--- src/rtl/c6288_seq_pkg.sv ---
// Shared types and constants for the c6288 aging-experiment vector sequencer.
// Vector memory words are {stimulus, golden}; the slice constants below locate each field.
package c6288_seq_pkg;

   localparam int VEC_WIDTH  = 32;
   localparam int RES_WIDTH  = 32;
   localparam int ADDR_WIDTH = 16;
   localparam int SETTLE_W   = 8;
   localparam int MEM_WIDTH  = VEC_WIDTH + RES_WIDTH;

   localparam int STIM_LSB = RES_WIDTH;
   localparam int GOLD_LSB = 0;

   // x^32 + x^22 + x^2 + x + 1, with the x^32 term implied by the shift-out bit
   localparam logic [31:0] MISR_POLY = 32'h0040_0007;

   typedef enum logic [2:0] {
      S_IDLE,
      S_FETCH,
      S_LOAD,
      S_SETTLE,
      S_CAPTURE,
      S_DONE
   } state_t;

endpackage

--- src/rtl/c6288_seq_misr.sv ---
// 32-bit multiple-input signature register that compacts captured multiplier products.
// Seed loads all-ones; shift folds one response word in per capture.
module c6288_seq_misr
   import c6288_seq_pkg::*;
(
   input  logic                 clk,
   input  logic                 rst,
   input  logic                 seed,
   input  logic                 shift,
   input  logic [RES_WIDTH-1:0] data,
   output logic [RES_WIDTH-1:0] signature
);

   always_ff @(posedge clk or posedge rst) begin
      if (rst) begin
         signature <= '0;
      end else if (seed) begin
         signature <= '1;
      end else if (shift) begin
         signature <= {signature[RES_WIDTH-2:0], 1'b0}
                      ^ (signature[RES_WIDTH-1] ? MISR_POLY : '0)
                      ^ data;
      end
   end

endmodule

--- src/rtl/c6288_vec_sequencer.sv ---
// Vector sequencer: fetch {stimulus, golden}, drive the c6288, settle, capture and compare.
// Define C6288_SEQ_MISR_EN to add a response signature output.
module c6288_vec_sequencer
   import c6288_seq_pkg::*;
(
   input  logic                  clk,
   input  logic                  rst,
   input  logic                  start,
   input  logic                  abort,
   input  logic [ADDR_WIDTH-1:0] num_vec,
   input  logic [SETTLE_W-1:0]   settle_cycles,
   output logic                  mem_rd,
   output logic [ADDR_WIDTH-1:0] mem_addr,
   input  logic [MEM_WIDTH-1:0]  mem_rdata,
   output logic [VEC_WIDTH-1:0]  dut_in,
   input  logic [RES_WIDTH-1:0]  dut_out,
   output logic                  busy,
   output logic                  done,
   output logic [ADDR_WIDTH-1:0] err_cnt,
   output logic                  first_err_valid,
   output logic [ADDR_WIDTH-1:0] first_err_idx,
   output logic [RES_WIDTH-1:0]  last_capture
`ifdef C6288_SEQ_MISR_EN
   ,
   output logic [RES_WIDTH-1:0]  signature
`endif
);

   state_t                state;
   logic [ADDR_WIDTH-1:0] idx;
   logic [ADDR_WIDTH-1:0] num_vec_q;
   logic [SETTLE_W-1:0]   settle_q;
   logic [SETTLE_W-1:0]   settle_cnt;
   logic [RES_WIDTH-1:0]  exp_reg;
   logic                  start_ok;
   logic                  cap_en;

   assign start_ok = start && !abort && (state == S_IDLE || state == S_DONE);
   assign cap_en   = (state == S_CAPTURE) && !abort;

   // NOTE: every register here uses <= so all updates see the pre-edge values of their peers.
   always_ff @(posedge clk or posedge rst) begin
      if (rst) begin
         state           <= S_IDLE;
         idx             <= '0;
         num_vec_q       <= '0;
         settle_q        <= '0;
         settle_cnt      <= '0;
         exp_reg         <= '0;
         mem_rd          <= 1'b0;
         mem_addr        <= '0;
         dut_in          <= '0;
         busy            <= 1'b0;
         done            <= 1'b0;
         err_cnt         <= '0;
         first_err_valid <= 1'b0;
         first_err_idx   <= '0;
         last_capture    <= '0;
      end else begin
         mem_rd <= 1'b0;
         if (abort) begin
            if (busy) begin
               state <= S_IDLE;
               busy  <= 1'b0;
            end
         end else if (start_ok) begin
            err_cnt         <= '0;
            first_err_valid <= 1'b0;
            first_err_idx   <= '0;
            idx             <= '0;
            num_vec_q       <= num_vec;
            settle_q        <= settle_cycles;
            if (num_vec == '0) begin
               state <= S_DONE;
               done  <= 1'b1;
               busy  <= 1'b0;
            end else begin
               state    <= S_FETCH;
               done     <= 1'b0;
               busy     <= 1'b1;
               mem_rd   <= 1'b1;
               mem_addr <= '0;
            end
         end else begin
            case (state)
               S_FETCH: state <= S_LOAD;
               S_LOAD: begin
                  dut_in     <= mem_rdata[STIM_LSB +: VEC_WIDTH];
                  exp_reg    <= mem_rdata[GOLD_LSB +: RES_WIDTH];
                  settle_cnt <= settle_q;
                  state      <= (settle_q == '0) ? S_CAPTURE : S_SETTLE;
               end
               S_SETTLE: begin
                  settle_cnt <= settle_cnt - 1'b1;
                  if (settle_cnt == SETTLE_W'(1)) state <= S_CAPTURE;
               end
               S_CAPTURE: begin
                  last_capture <= dut_out;
                  if (dut_out != exp_reg) begin
                     if (err_cnt != '1) err_cnt <= err_cnt + 1'b1;
                     if (!first_err_valid) begin
                        first_err_valid <= 1'b1;
                        first_err_idx   <= idx;
                     end
                  end
                  // Compare against num_vec-1 so a full-range count never wraps idx
                  if (idx == num_vec_q - 1'b1) begin
                     state <= S_DONE;
                     done  <= 1'b1;
                     busy  <= 1'b0;
                  end else begin
                     idx      <= idx + 1'b1;
                     mem_rd   <= 1'b1;
                     mem_addr <= idx + 1'b1;
                     state    <= S_FETCH;
                  end
               end
               default: ;
            endcase
         end
      end
   end

`ifdef C6288_SEQ_MISR_EN
   c6288_seq_misr u_misr (
      .clk       (clk),
      .rst       (rst),
      .seed      (start_ok),
      .shift     (cap_en),
      .data      (dut_out),
      .signature (signature)
   );
`endif

endmodule

--- config.mk ---
export PLATFORM = asap7
export DESIGN_NAME = c6288_vec_sequencer
export DESIGN_NICKNAME = d
export VERILOG_FILES = /design/src/rtl/c6288_seq_pkg.sv /design/src/rtl/c6288_seq_misr.sv /design/src/rtl/c6288_vec_sequencer.sv
export SDC_FILE = /design/constraint.sdc
export NUM_CORES = 1
export LEC_CHECK = 0
export BUFFER_PORTS_ARGS = -buffer_cell BUFx2_ASAP7_75t_R
export CAP_MARGIN = 20
export CELL_PAD_IN_SITES_DETAIL_PLACEMENT = 0
export CELL_PAD_IN_SITES_GLOBAL_PLACEMENT = 1
export CORE_UTILIZATION = 41
export CORNER = TC
export DETAILED_ROUTE_END_ITERATION = 12
export HOLD_SLACK_MARGIN = 10.0
export PLACE_DENSITY = 0.86
export SKIP_LAST_GASP = 1
export SLEW_MARGIN = 40
export SYNTH_ARGS = -nofsm -noshare
export SYNTH_HDL_FRONTEND = slang
export SYNTH_SLANG_ARGS = --single-unit
--- constraint.sdc ---
# times in ps, capacitances in fF
create_clock -name clk -period 520 [get_ports clk]
set_input_delay 26 -clock clk [delete_from_list [all_inputs] [get_ports clk]]
set_output_delay 26 -clock clk [all_outputs]
set_load 3 [all_outputs]
# Word-level counts from Yosys, hierarchy flattened
# Index checks and enable logic that the tools add are counted.
dict set report totals {
  regBits 199
  latchBits 0
  ram_bits 0
  rom_bits 0
  inputBits 124
  output_inout_bits 116
  wordCells 100
  n_memories 0
}
dict set report op_classes {
  add_sub_neg 4
  multipliers 0
  div_mod_pow 0
  magnitude_cmp 0
  eq_ne 14
  n_shift 0
  muxes 38
  n_bitwise 2
  reduce_logical 27
}
# op n
set ops {}
lappend ops {{16-bit two-way mux} 13}
lappend ops {{16-bit by 1-bit adder with 16-bit output (second input constant)} 2}
lappend ops {{32-bit inequality test} 1}
lappend ops {{3-bit two-way mux} 7}
lappend ops {{3-bit AND reduction} 7}
lappend ops {{16-bit == test} 1}
lappend ops {{16-bit logical NOT} 1}
lappend ops {{1-bit two-way mux} 16}
lappend ops {{16-bit inequality test (second input constant)} 1}
lappend ops {{8-bit one-hot mux with 2 select lines} 1}
lappend ops {{16-bit by 1-bit subtractor with 16-bit output (second input constant)} 1}
lappend ops {{3-bit one-hot mux with 4 select lines} 1}
lappend ops {{4-bit AND reduction} 3}
lappend ops {{2-bit nonzero test} 5}
lappend ops {{8-bit by 1-bit == test with 1-bit output (second input constant)} 1}
lappend ops {{8-bit logical NOT} 1}
lappend ops {{8-bit by 1-bit subtractor with 8-bit output (second input constant)} 1}
lappend ops {{3-bit by 2-bit == test with 1-bit output (second input constant)} 2}
lappend ops {{3-bit == test (second input constant)} 2}
lappend ops {{3-bit nonzero test} 2}
lappend ops {{6-bit nonzero test} 1}
lappend ops {{2-bit by 1-bit inequality test with 1-bit output (second input constant)} 2}
lappend ops {{2-bit inequality test (second input constant)} 2}
lappend ops {{4-bit inequality test (second input constant)} 1}
lappend ops {{7 further kinds} 10}

# Longest topological paths before layout
# Gate-level depths: netlist (run 1).
dict set report logic_depth {
  depth_word 6
  mapped_depth 10
  mapped_depth_nobuf 8
}

# Worst setup path before layout (run 1)
# No wires, ideal clock.
dict set report synth_path {
  path_type {register to register}
  startpoint {register err_cnt[1]}
  endpoint {register err_cnt[5]}
  setup_time_ps 27.1
  t_arrival_ps 403.4
  required_time_ps 492.9
  slack_ps 89.5
  stages_incl_launch_ff 10
  n_path_buf 2
  period_less_slack_ps 430.5
  cell_sequence {DFFASRHQNx1 -> OR4x1 -> OR5x1 -> OR4x1 -> OR3x1 -> OA211x2 -> BUFx6f -> BUFx12f -> AO21x1 -> OAI22x1}
}
dict set report synth_via {
  elab_chain_len 5
  word_cells_on_any_way 8
  cone_classes {1 x add/sub; 1 x eq/ne; 4 x mux; 2 x reduce/logical}
}
# element line
set synth_rtl {}
lappend synth_rtl {{start: declaration} c6288_vec_sequencer.sv:19} ;# output logic [ADDR_WIDTH-1:0] err_cnt,
lappend synth_rtl {{start signal: assignment} c6288_vec_sequencer.sv:100} ;# if (err_cnt != '1) err_cnt <= err_cnt + 1'b1;
lappend synth_rtl {{16-bit by 1-bit adder with 16-bit output} c6288_vec_sequencer.sv:100}
lappend synth_rtl {{16-bit two-way mux} c6288_vec_sequencer.sv:100}
lappend synth_rtl {{16-bit two-way mux} c6288_vec_sequencer.sv:99} ;# if (dut_out != exp_reg) begin
lappend synth_rtl {{16-bit two-way mux} c6288_vec_sequencer.sv:85} ;# case (state)
lappend synth_rtl {{16-bit two-way mux} c6288_vec_sequencer.sv:66} ;# end else if (start_ok) begin
# Parallel ways exist; a longest one is shown, timed or not. The select of a mux whose other input is x is not followed.
# A chain may end at the register's enable or synchronous reset.

# Final worst setup path (run 1)
dict set report layout_path {
  startpoint {register num_vec_q[2]}
  endpoint {register idx[3]}
}
dict set report layout_via {
  elab_chain_len 4
}
# element line
set layout_rtl {}
lappend layout_rtl {{start: declaration} c6288_vec_sequencer.sv:31} ;# logic [ADDR_WIDTH-1:0] num_vec_q;
lappend layout_rtl {{start signal: assignment} c6288_vec_sequencer.sv:71} ;# num_vec_q <= num_vec;
lappend layout_rtl {{16-bit by 1-bit subtractor with 16-bit output} c6288_vec_sequencer.sv:107} ;# if (idx == num_vec_q - 1'b1) begin
lappend layout_rtl {{16-bit == test} c6288_vec_sequencer.sv:107}
lappend layout_rtl {{2-bit inequality test (no source line)} -}
lappend layout_rtl {{3-bit AND reduction (no source line)} -}
lappend layout_rtl {{end signal: assignment} c6288_vec_sequencer.sv:112} ;# idx <= idx + 1'b1;
lappend layout_rtl {{end: declaration} c6288_vec_sequencer.sv:30} ;# logic [ADDR_WIDTH-1:0] idx;
# Every way passes these cells.

==> qor.json, run 1 <==
{
  "critical_path": {
    "critical_path_start_end_classification": "register to register",
    "crit_buf_inv": 1,
    "critPathRequiredTime_ps": 598,
    "crit_path_top_delay_cell": "AND4x1",
    "crit_path_frequent_cell": "AND4x1",
    "cell_breakdown_of_the_critical_path": "AND4x1 > AND4x1 > XNOR2x2 > OR5x1 > OR4x1 > NAND2x1 > BUFx3 > OAI22x1",
    "worst_path_depth": 8,
    "cpLargestDelayFamily": "simple AND/OR/NAND/NOR gates",
    "worst-path-max-fanout": 12,
    "worst-endpoint-arrival_ps": 561,
    "critPathMaxStageDelay_ps": 74,
    "worst_r2r_path_depth": 8,
    "critical_path.startpoint_type": "register",
    "worstSetupEndpointType": "register"
  },
  "sta": {
    "fmaxAchievable_mhz": 2070,
    "period_share": 0.929,
    "worst-slew-pin-transition_ps": 200,
    "setup_viol": 0,
    "fin_crit_ps": 483,
    "fin_skew_ps": 7.90,
    "setup_total_negative_slack_ps": 0,
    "timing_hold_violations_final": 0,
    "slew_headroom": 0.376,
    "rsz0062_at_grt": "false",
    "slew_viol_final": 0
  },
  "job": {
    "max_cap_viol_count": 0
  },
  "outcome": {
    "status": "finished clean"
  },
  "global_route": {
    "first_global_vias": 11600,
    "grt_max_degree": 91,
    "gr-usage-all-layers": 0.0992,
    "grt_remaining_overflow": 0,
    "grt_pass1_wl_um": 5790
  },
  "drt": {
    "totalWireLength_um": 4060,
    "wirelength_m2_um": 1360,
    "route.detailed.wl_per_inst_um": 2.01,
    "number_of_drc_markers_in_iteration_0": 210,
    "ant_nets": 0,
    "drt-vias-per-instance": 6.47,
    "drt-pass1-iter-count": 4,
    "routed_length_on_m4_um": 362,
    "final_routed_drc_violation_total": 0,
    "routed_via_count": 13100,
    "route.m3.wl_um": 2100
  },
  "floorplan": {
    "std_cell_rows": 70,
    "die_area_um2": 449,
    "die_w_um": 21.2,
    "core_region_area_um2": 362,
    "die_h_um": 21.2,
    "initial_utilization": 0.417,
    "pin_count": 240
  },
  "pwr": {
    "total_leakage_power_nw": 162,
    "power_mw": 2.47,
    "vdd_drop_max_uv": 3480,
    "powerDensity_nw_per_um2": 11400
  },
  "placement": {
    "port_buffers": 239,
    "routabilityCongestion": 0.579,
    "place.detailed.hpwl_um": 2510
  },
  "yosys": {
    "syn-mean-instance-area_um2": 0.151,
    "synthDistinctLibCells": 36,
    "ys_warn_count": 1,
    "synth_seq_area_share": 0.499,
    "synth_async_sr_flop_share": 1.00,
    "ys_seq_elements": 199,
    "netlist_area_um2": 151,
    "postSynth.topFlopCell": "DFFASRHQNx1",
    "synth_cells": 1002
  },
  "finish": {
    "most-common-layout-cells": "691 x BUFx2, 199 x DFFASRHQNx1, 199 x TIEHIx1",
    "layout_commonest_cell": "BUFx2",
    "drive_gt1_frac": 0.535,
    "nets": 1988,
    "area_growth_syn_to_layout_pct": 43.8,
    "insertedDiodeCount": 0
  },
  "clock_tree": {
    "cts_setup_buffers": 0,
    "numCtsBuffers": 17,
    "tritoncts": "built",
    "number_of_instances_resized_during_post_cts_repair": 0,
    "numClockSinks": 199,
    "cts.root.buffer_cell": "BUFx4",
    "clk_pin_slew_worst_paths_ps": 20,
    "worst_skew_pair.late_latency_ps": 90,
    "ctsHoldBuffers": 313,
    "cts.htree.levels": 4,
    "cts_max_path_buffers": 2
  },
  "hold_path": {
    "hold-path-cell-count": 5,
    "worstHoldPathType": "input pin to register"
  }
}
==> cells in the mapped netlist (3+ instances only) <==
cell	instances	area, um^2
OA21x2	128	13.1
NAND2x1	71	6.21
OR3x1	20	1.75
AND3x1	23	2.01
XOR2x2	8	1.28
NOR3x1	4	0.642
AO21x1	63	5.51
DFFASRHQNx1	199	75.4
OR2x2	46	4.02
OAI22x1	41	5.98
AOI22x1	4	0.583
OR5x1	7	0.816
NOR2x1	23	2.01
AND2x2	13	1.14
OA211x2	5	0.583
INVx1	141	6.17
OAI21x1	15	1.75
AO22x1	3	0.394
XNOR2x2	58	9.30
AND5x1	3	0.350
AO32x1	13	1.52
OR4x1	17	1.74
AOI21x1	9	1.05
AND4x1	13	1.33
BUFx2	61	4.45
==> per-layer routing <==
layer / track usage / part of all wire / vias to the layer above
M1: - / - / 4848
M2: 0.215 / 0.34 / 7093
M3: 0.204 / 0.52 / 912
M4: 0.0284 / 0.089 / 206
M5: 0.0383 / 0.059 / 0
M6: 0 / 0 / 0
M7: 0 / 0 / -
==> worst reg2reg max path, delay by kind of cell, from the launching register on <==
family	cells	stage delay [ps]
and+or+nand+nor	5	300
DFF	1	73
buffers and inverters	1	48
xor gates and xnor gates	1	36
AOI/OAI and AO/OA	1	18
==> cell families after synthesis <==
kind of cell / count (synthesis) / synth area share
XOR/XNOR: 66 / 0.0700
AND/OR/NAND/NOR: 242 / 0.148
flip-flops: 199 / 0.499
other: 1 / 0.000289
buffers and inverters: 207 / 0.0745
AO/OA/AOI/OAI: 287 / 0.208
==> power by group <==
group | internal [mW] | total (mW) | switching, mW
clock | 0.166 | 0.352 | 0.186
sequential | 0.719 | 0.889 | 0.170
combinational | 0.656 | 1.23 | 0.572
total | 1.54 | 2.47 | 0.928
==> worst paths after layout <==
| check | start | endpoint | slack [ps] |
|---|---|---|---|
| min reg2reg | first_err_idx[1] | first_err_idx[1] | 57 |
| max reg2reg | num_vec_q[2] | idx[3] | 37 |
| max | num_vec_q[2] | idx[3] | 37 |
| min in group asynchronous | rst | settle_cnt[2] | 18 |
| max in group asynchronous | rst | exp_reg[13] | 417 |
| min | abort | state[0] | 16 |
==> final cells by class <==
type | count | area (um^2)
clock inverters | 13 | 1.75
tie cells | 199 | 8.70
clock buffers | 19 | 3.78
multi-input cells | 595 | 64.4
fillers | 1673 | 145
flip-flops and latches | 199 | 75.4
inverters | 142 | 6.28
repair buffers | 710 | 52.9
well taps | 140 | 4.08
==> per-stage QoR <==
step / util / cells / hold slack (ps) / setup slack, ps / instance area (um^2)
2_1_floorplan: - / 1200 / 36.7 / 89.5 / 160
3_3_place_gp: 0.491 / 1529 / 53.2 / 55.0 / 178
3_5_place_dp: 0.493 / 1531 / 42.0 / 47.6 / 179
4_1_cts: 0.571 / 1876 / -27.2 / 41.7 / 207
5_1_grt: 0.600 / 2017 / 10.9 / 20.7 / 217
6_report: 0.600 / 2017 / 15.7 / 36.9 / 217
Power figures use the tool's default switching activity.
==> inputs of run 2 (changes only) <==
BUFFER_PORTS_ARGS = -buffer_cell BUFx3_ASAP7_75t_R   (was -buffer_cell BUFx2_ASAP7_75t_R)
==> run 2 against run 1 <==
Compared with the run above: via count shrank 0.82%; routed wire length is 1.4% lower; fmax grew 0.44%; cell area up 1.4%; worst hold slack got worse by 3.5 ps; power grew 1.9%; final cell count barely moved; global-route usage barely moved; critical path depth unchanged.
==> qor.json, run 2 (synthesis results as in run 1) <==
{
  "placement": {
    "place.detailed.hpwl": {"value": 2480, "unit": "um", "change": "was 2510 um"},
    "port_buffers": {"value": 239, "change": "unchanged"},
    "placed_standard_cell_area": {"value": 181, "unit": "um^2", "change": "was 179 um^2"},
    "routabilityCongestion": {"value": 0.580, "change": "was 0.579"},
    "dp_worst_setup_slack": {"value": 49.8, "unit": "ps", "change": "was 47.6 ps"}
  },
  "clock_tree": {
    "numClockSinks": {"value": 199, "change": "unchanged"},
    "tritoncts": {"value": "built", "change": "unchanged"},
    "cts.root.buffer_cell": {"value": "BUFx4", "change": "unchanged"},
    "clk_pin_slew_worst_paths": {"value": 20, "unit": "ps", "change": "about the same"},
    "numCtsBuffers": {"value": 17, "change": "unchanged"},
    "worst_skew_pair.late_latency": {"value": 90, "unit": "ps", "change": "about the same"},
    "cts_setup_buffers": {"value": 0, "change": "unchanged"},
    "cts.htree.levels": {"value": 4, "change": "unchanged"},
    "ctsHoldBuffers": {"value": 314, "change": "was 313"},
    "cts_max_path_buffers": {"value": 2, "change": "unchanged"}
  },
  "outcome": {
    "status": {"value": "finished clean", "change": "unchanged"}
  },
  "finish": {
    "insertedDiodeCount": {"value": 0, "change": "unchanged"},
    "nets": {"value": 1987, "change": "was 1988"},
    "area_growth_syn_to_layout": {"value": 45.9, "unit": "%", "change": "was 43.8%"},
    "most-common-layout-cells": {"value": "453 x BUFx2, 253 x BUFx3, 199 x DFFASRHQNx1, 199 x TIEHIx1, 140 x INVx1", "change": "was 691 x BUFx2, 199 x DFFASRHQNx1, 199 x TIEHIx1"},
    "finalInstanceArea": {"value": 220, "unit": "um^2", "change": "was 217 um^2"},
    "drive_gt1_frac": {"value": 0.535, "change": "about the same"},
    "fillers": {"value": 1661, "change": "was 1673"},
    "layout_commonest_cell": {"value": "BUFx2", "change": "unchanged"}
  },
  "sta": {
    "rsz0062_at_grt": {"value": "false", "change": "unchanged"},
    "fin_crit": {"value": 481, "unit": "ps", "change": "was 483 ps"},
    "finalWorstSetupSlack": {"value": 39.0, "unit": "ps", "change": "was 36.9 ps"},
    "setup_total_negative_slack": {"value": 0, "unit": "ps", "change": "unchanged"},
    "fmaxAchievable": {"value": 2080, "unit": "MHz", "change": "was 2070 MHz"},
    "setup_viol": {"value": 0, "change": "unchanged"},
    "worst-slew-pin-transition": {"value": 176, "unit": "ps", "change": "was 200 ps"},
    "slew_viol_final": {"value": 0, "change": "unchanged"},
    "slew_headroom": {"value": 0.449, "change": "was 0.376"},
    "period_share": {"value": 0.925, "change": "was 0.929"},
    "fin_skew": {"value": 8.20, "unit": "ps", "change": "was 7.90 ps"},
    "timing_hold_violations_final": {"value": 0, "change": "unchanged"},
    "minimum_hold_slack": {"value": 12.2, "unit": "ps", "change": "was 15.7 ps"}
  },
  "drt": {
    "route.detailed.wl_per_inst": {"value": 1.99, "unit": "um", "change": "was 2.01 um"},
    "drt-pass1-iter-count": {"value": 4, "change": "unchanged"},
    "drt-vias-per-instance": {"value": 6.42, "change": "was 6.47"},
    "routed_via_count": {"value": 13000, "change": "was 13100"},
    "final_routed_drc_violation_total": {"value": 0, "change": "unchanged"},
    "totalWireLength": {"value": 4000, "unit": "um", "change": "was 4060 um"},
    "number_of_drc_markers_in_iteration_0": {"value": 255, "change": "was 210"},
    "ant_nets": {"value": 0, "change": "unchanged"}
  },
  "floorplan": {
    "pin_count": {"value": 240, "change": "unchanged"},
    "die_w": {"value": 21.2, "unit": "um", "change": "unchanged"},
    "std_cell_rows": {"value": 70, "change": "unchanged"},
    "die_h": {"value": 21.2, "unit": "um", "change": "unchanged"},
    "die_area": {"value": 449, "unit": "um^2", "change": "unchanged"},
    "core_region_area": {"value": 362, "unit": "um^2", "change": "unchanged"},
    "initial_utilization": {"value": 0.417, "change": "unchanged"}
  },
  "critical_path": {
    "critPathRequiredTime": {"value": 598, "unit": "ps", "change": "about the same"},
    "worst-endpoint-arrival": {"value": 559, "unit": "ps", "change": "was 561 ps"},
    "worstSetupEndpointType": {"value": "register", "change": "unchanged"},
    "worst-path-max-fanout": {"value": 12, "change": "unchanged"},
    "critical_path.startpoint_type": {"value": "register", "change": "unchanged"},
    "critical_path_start_end_classification": {"value": "register to register", "change": "unchanged"}
  },
  "global_route": {
    "first_global_vias": {"value": 11600, "change": "about the same"},
    "gr-usage-all-layers": {"value": 0.0996, "change": "was 0.0992"},
    "grt_max_degree": {"value": 91, "change": "unchanged"},
    "grt_remaining_overflow": {"value": 0, "change": "unchanged"},
    "grt_pass1_wl": {"value": 5800, "unit": "um", "change": "was 5790 um"}
  },
  "job": {
    "max_cap_viol_count": {"value": 0, "change": "unchanged"}
  },
  "pwr": {
    "powerDensity": {"value": 11400, "unit": "nW/um^2", "change": "about the same"},
    "total_leakage_power": {"value": 171, "unit": "nW", "change": "was 162 nW"},
    "vdd_drop_max": {"value": 3880, "unit": "uV", "change": "was 3480 uV"},
    "power": {"value": 2.52, "unit": "mW", "change": "was 2.47 mW"}
  },
  "hold_path": {
    "worstHoldPathType": {"value": "input pin to asynchronous set/reset pin", "change": "was input pin to register"}
  }
}
==> run 2: cell type report <==
cell class / count / area, um^2 / share of cell area
tie: 199 / 8.70 / 0.0395
clock inverter: 12 / 1.90 / 0.00860
tap: 140 / 4.08 / 0.0185
inverter: 142 / 6.28 / 0.0285
multi-input combinational: 595 / 64.4 / 0.292
sequential: 199 / 75.4 / 0.342
clock buffer: 20 / 3.82 / 0.0173
timing repair buffer: 709 / 55.8 / 0.253
==> run 2: worst paths after layout <==
kind	start	slack, ps	to	cells past startpoint
max	num_vec_q[2]	39	mem_addr[8]	8
min	rst	12	idx[11]	6
max reg2reg	num_vec_q[2]	39	mem_addr[8]	8
min reg2reg	first_err_idx[9]	57	first_err_idx[9]	1
max in group asynchronous	rst	377	err_cnt[3]	7
min in group clk	start	16	num_vec_q[1]	5
==> run 2: worst max-delay path, stage by stage, from the launching register on <==
cell         delay (ps)
DFFASRHQNx1          72
AND4x1               74
AND2x2               39
XNOR2x2              37
OR5x1                50
OR4x1                71
NAND2x1              57
BUFx3                46
OAI22x1              16
==> run 2: where the power goes <==
group          switching [mW]  internal, mW
logic                   0.573         0.702
registers               0.170         0.719
clock network           0.186         0.166
total                   0.929          1.59
==> run 2: stage by stage <==
stage / utilization / instances
floorplan: - / 1200
global placement: 0.501 / 1529
detailed placement: 0.501 / 1529
CTS: 0.580 / 1875
global route: 0.608 / 2016
finish: 0.608 / 2016
==> run 2: layer usage <==
metal / up-vias / wire, um / track usage
M7: - / 0 / 0
M6: 0 / 0 / 0
M5: 0 / 212 / 0.0381
M4: 204 / 339 / 0.0279
M3: 861 / 2100 / 0.210
M2: 7041 / 1350 / 0.211
M1: 4846 / - / -
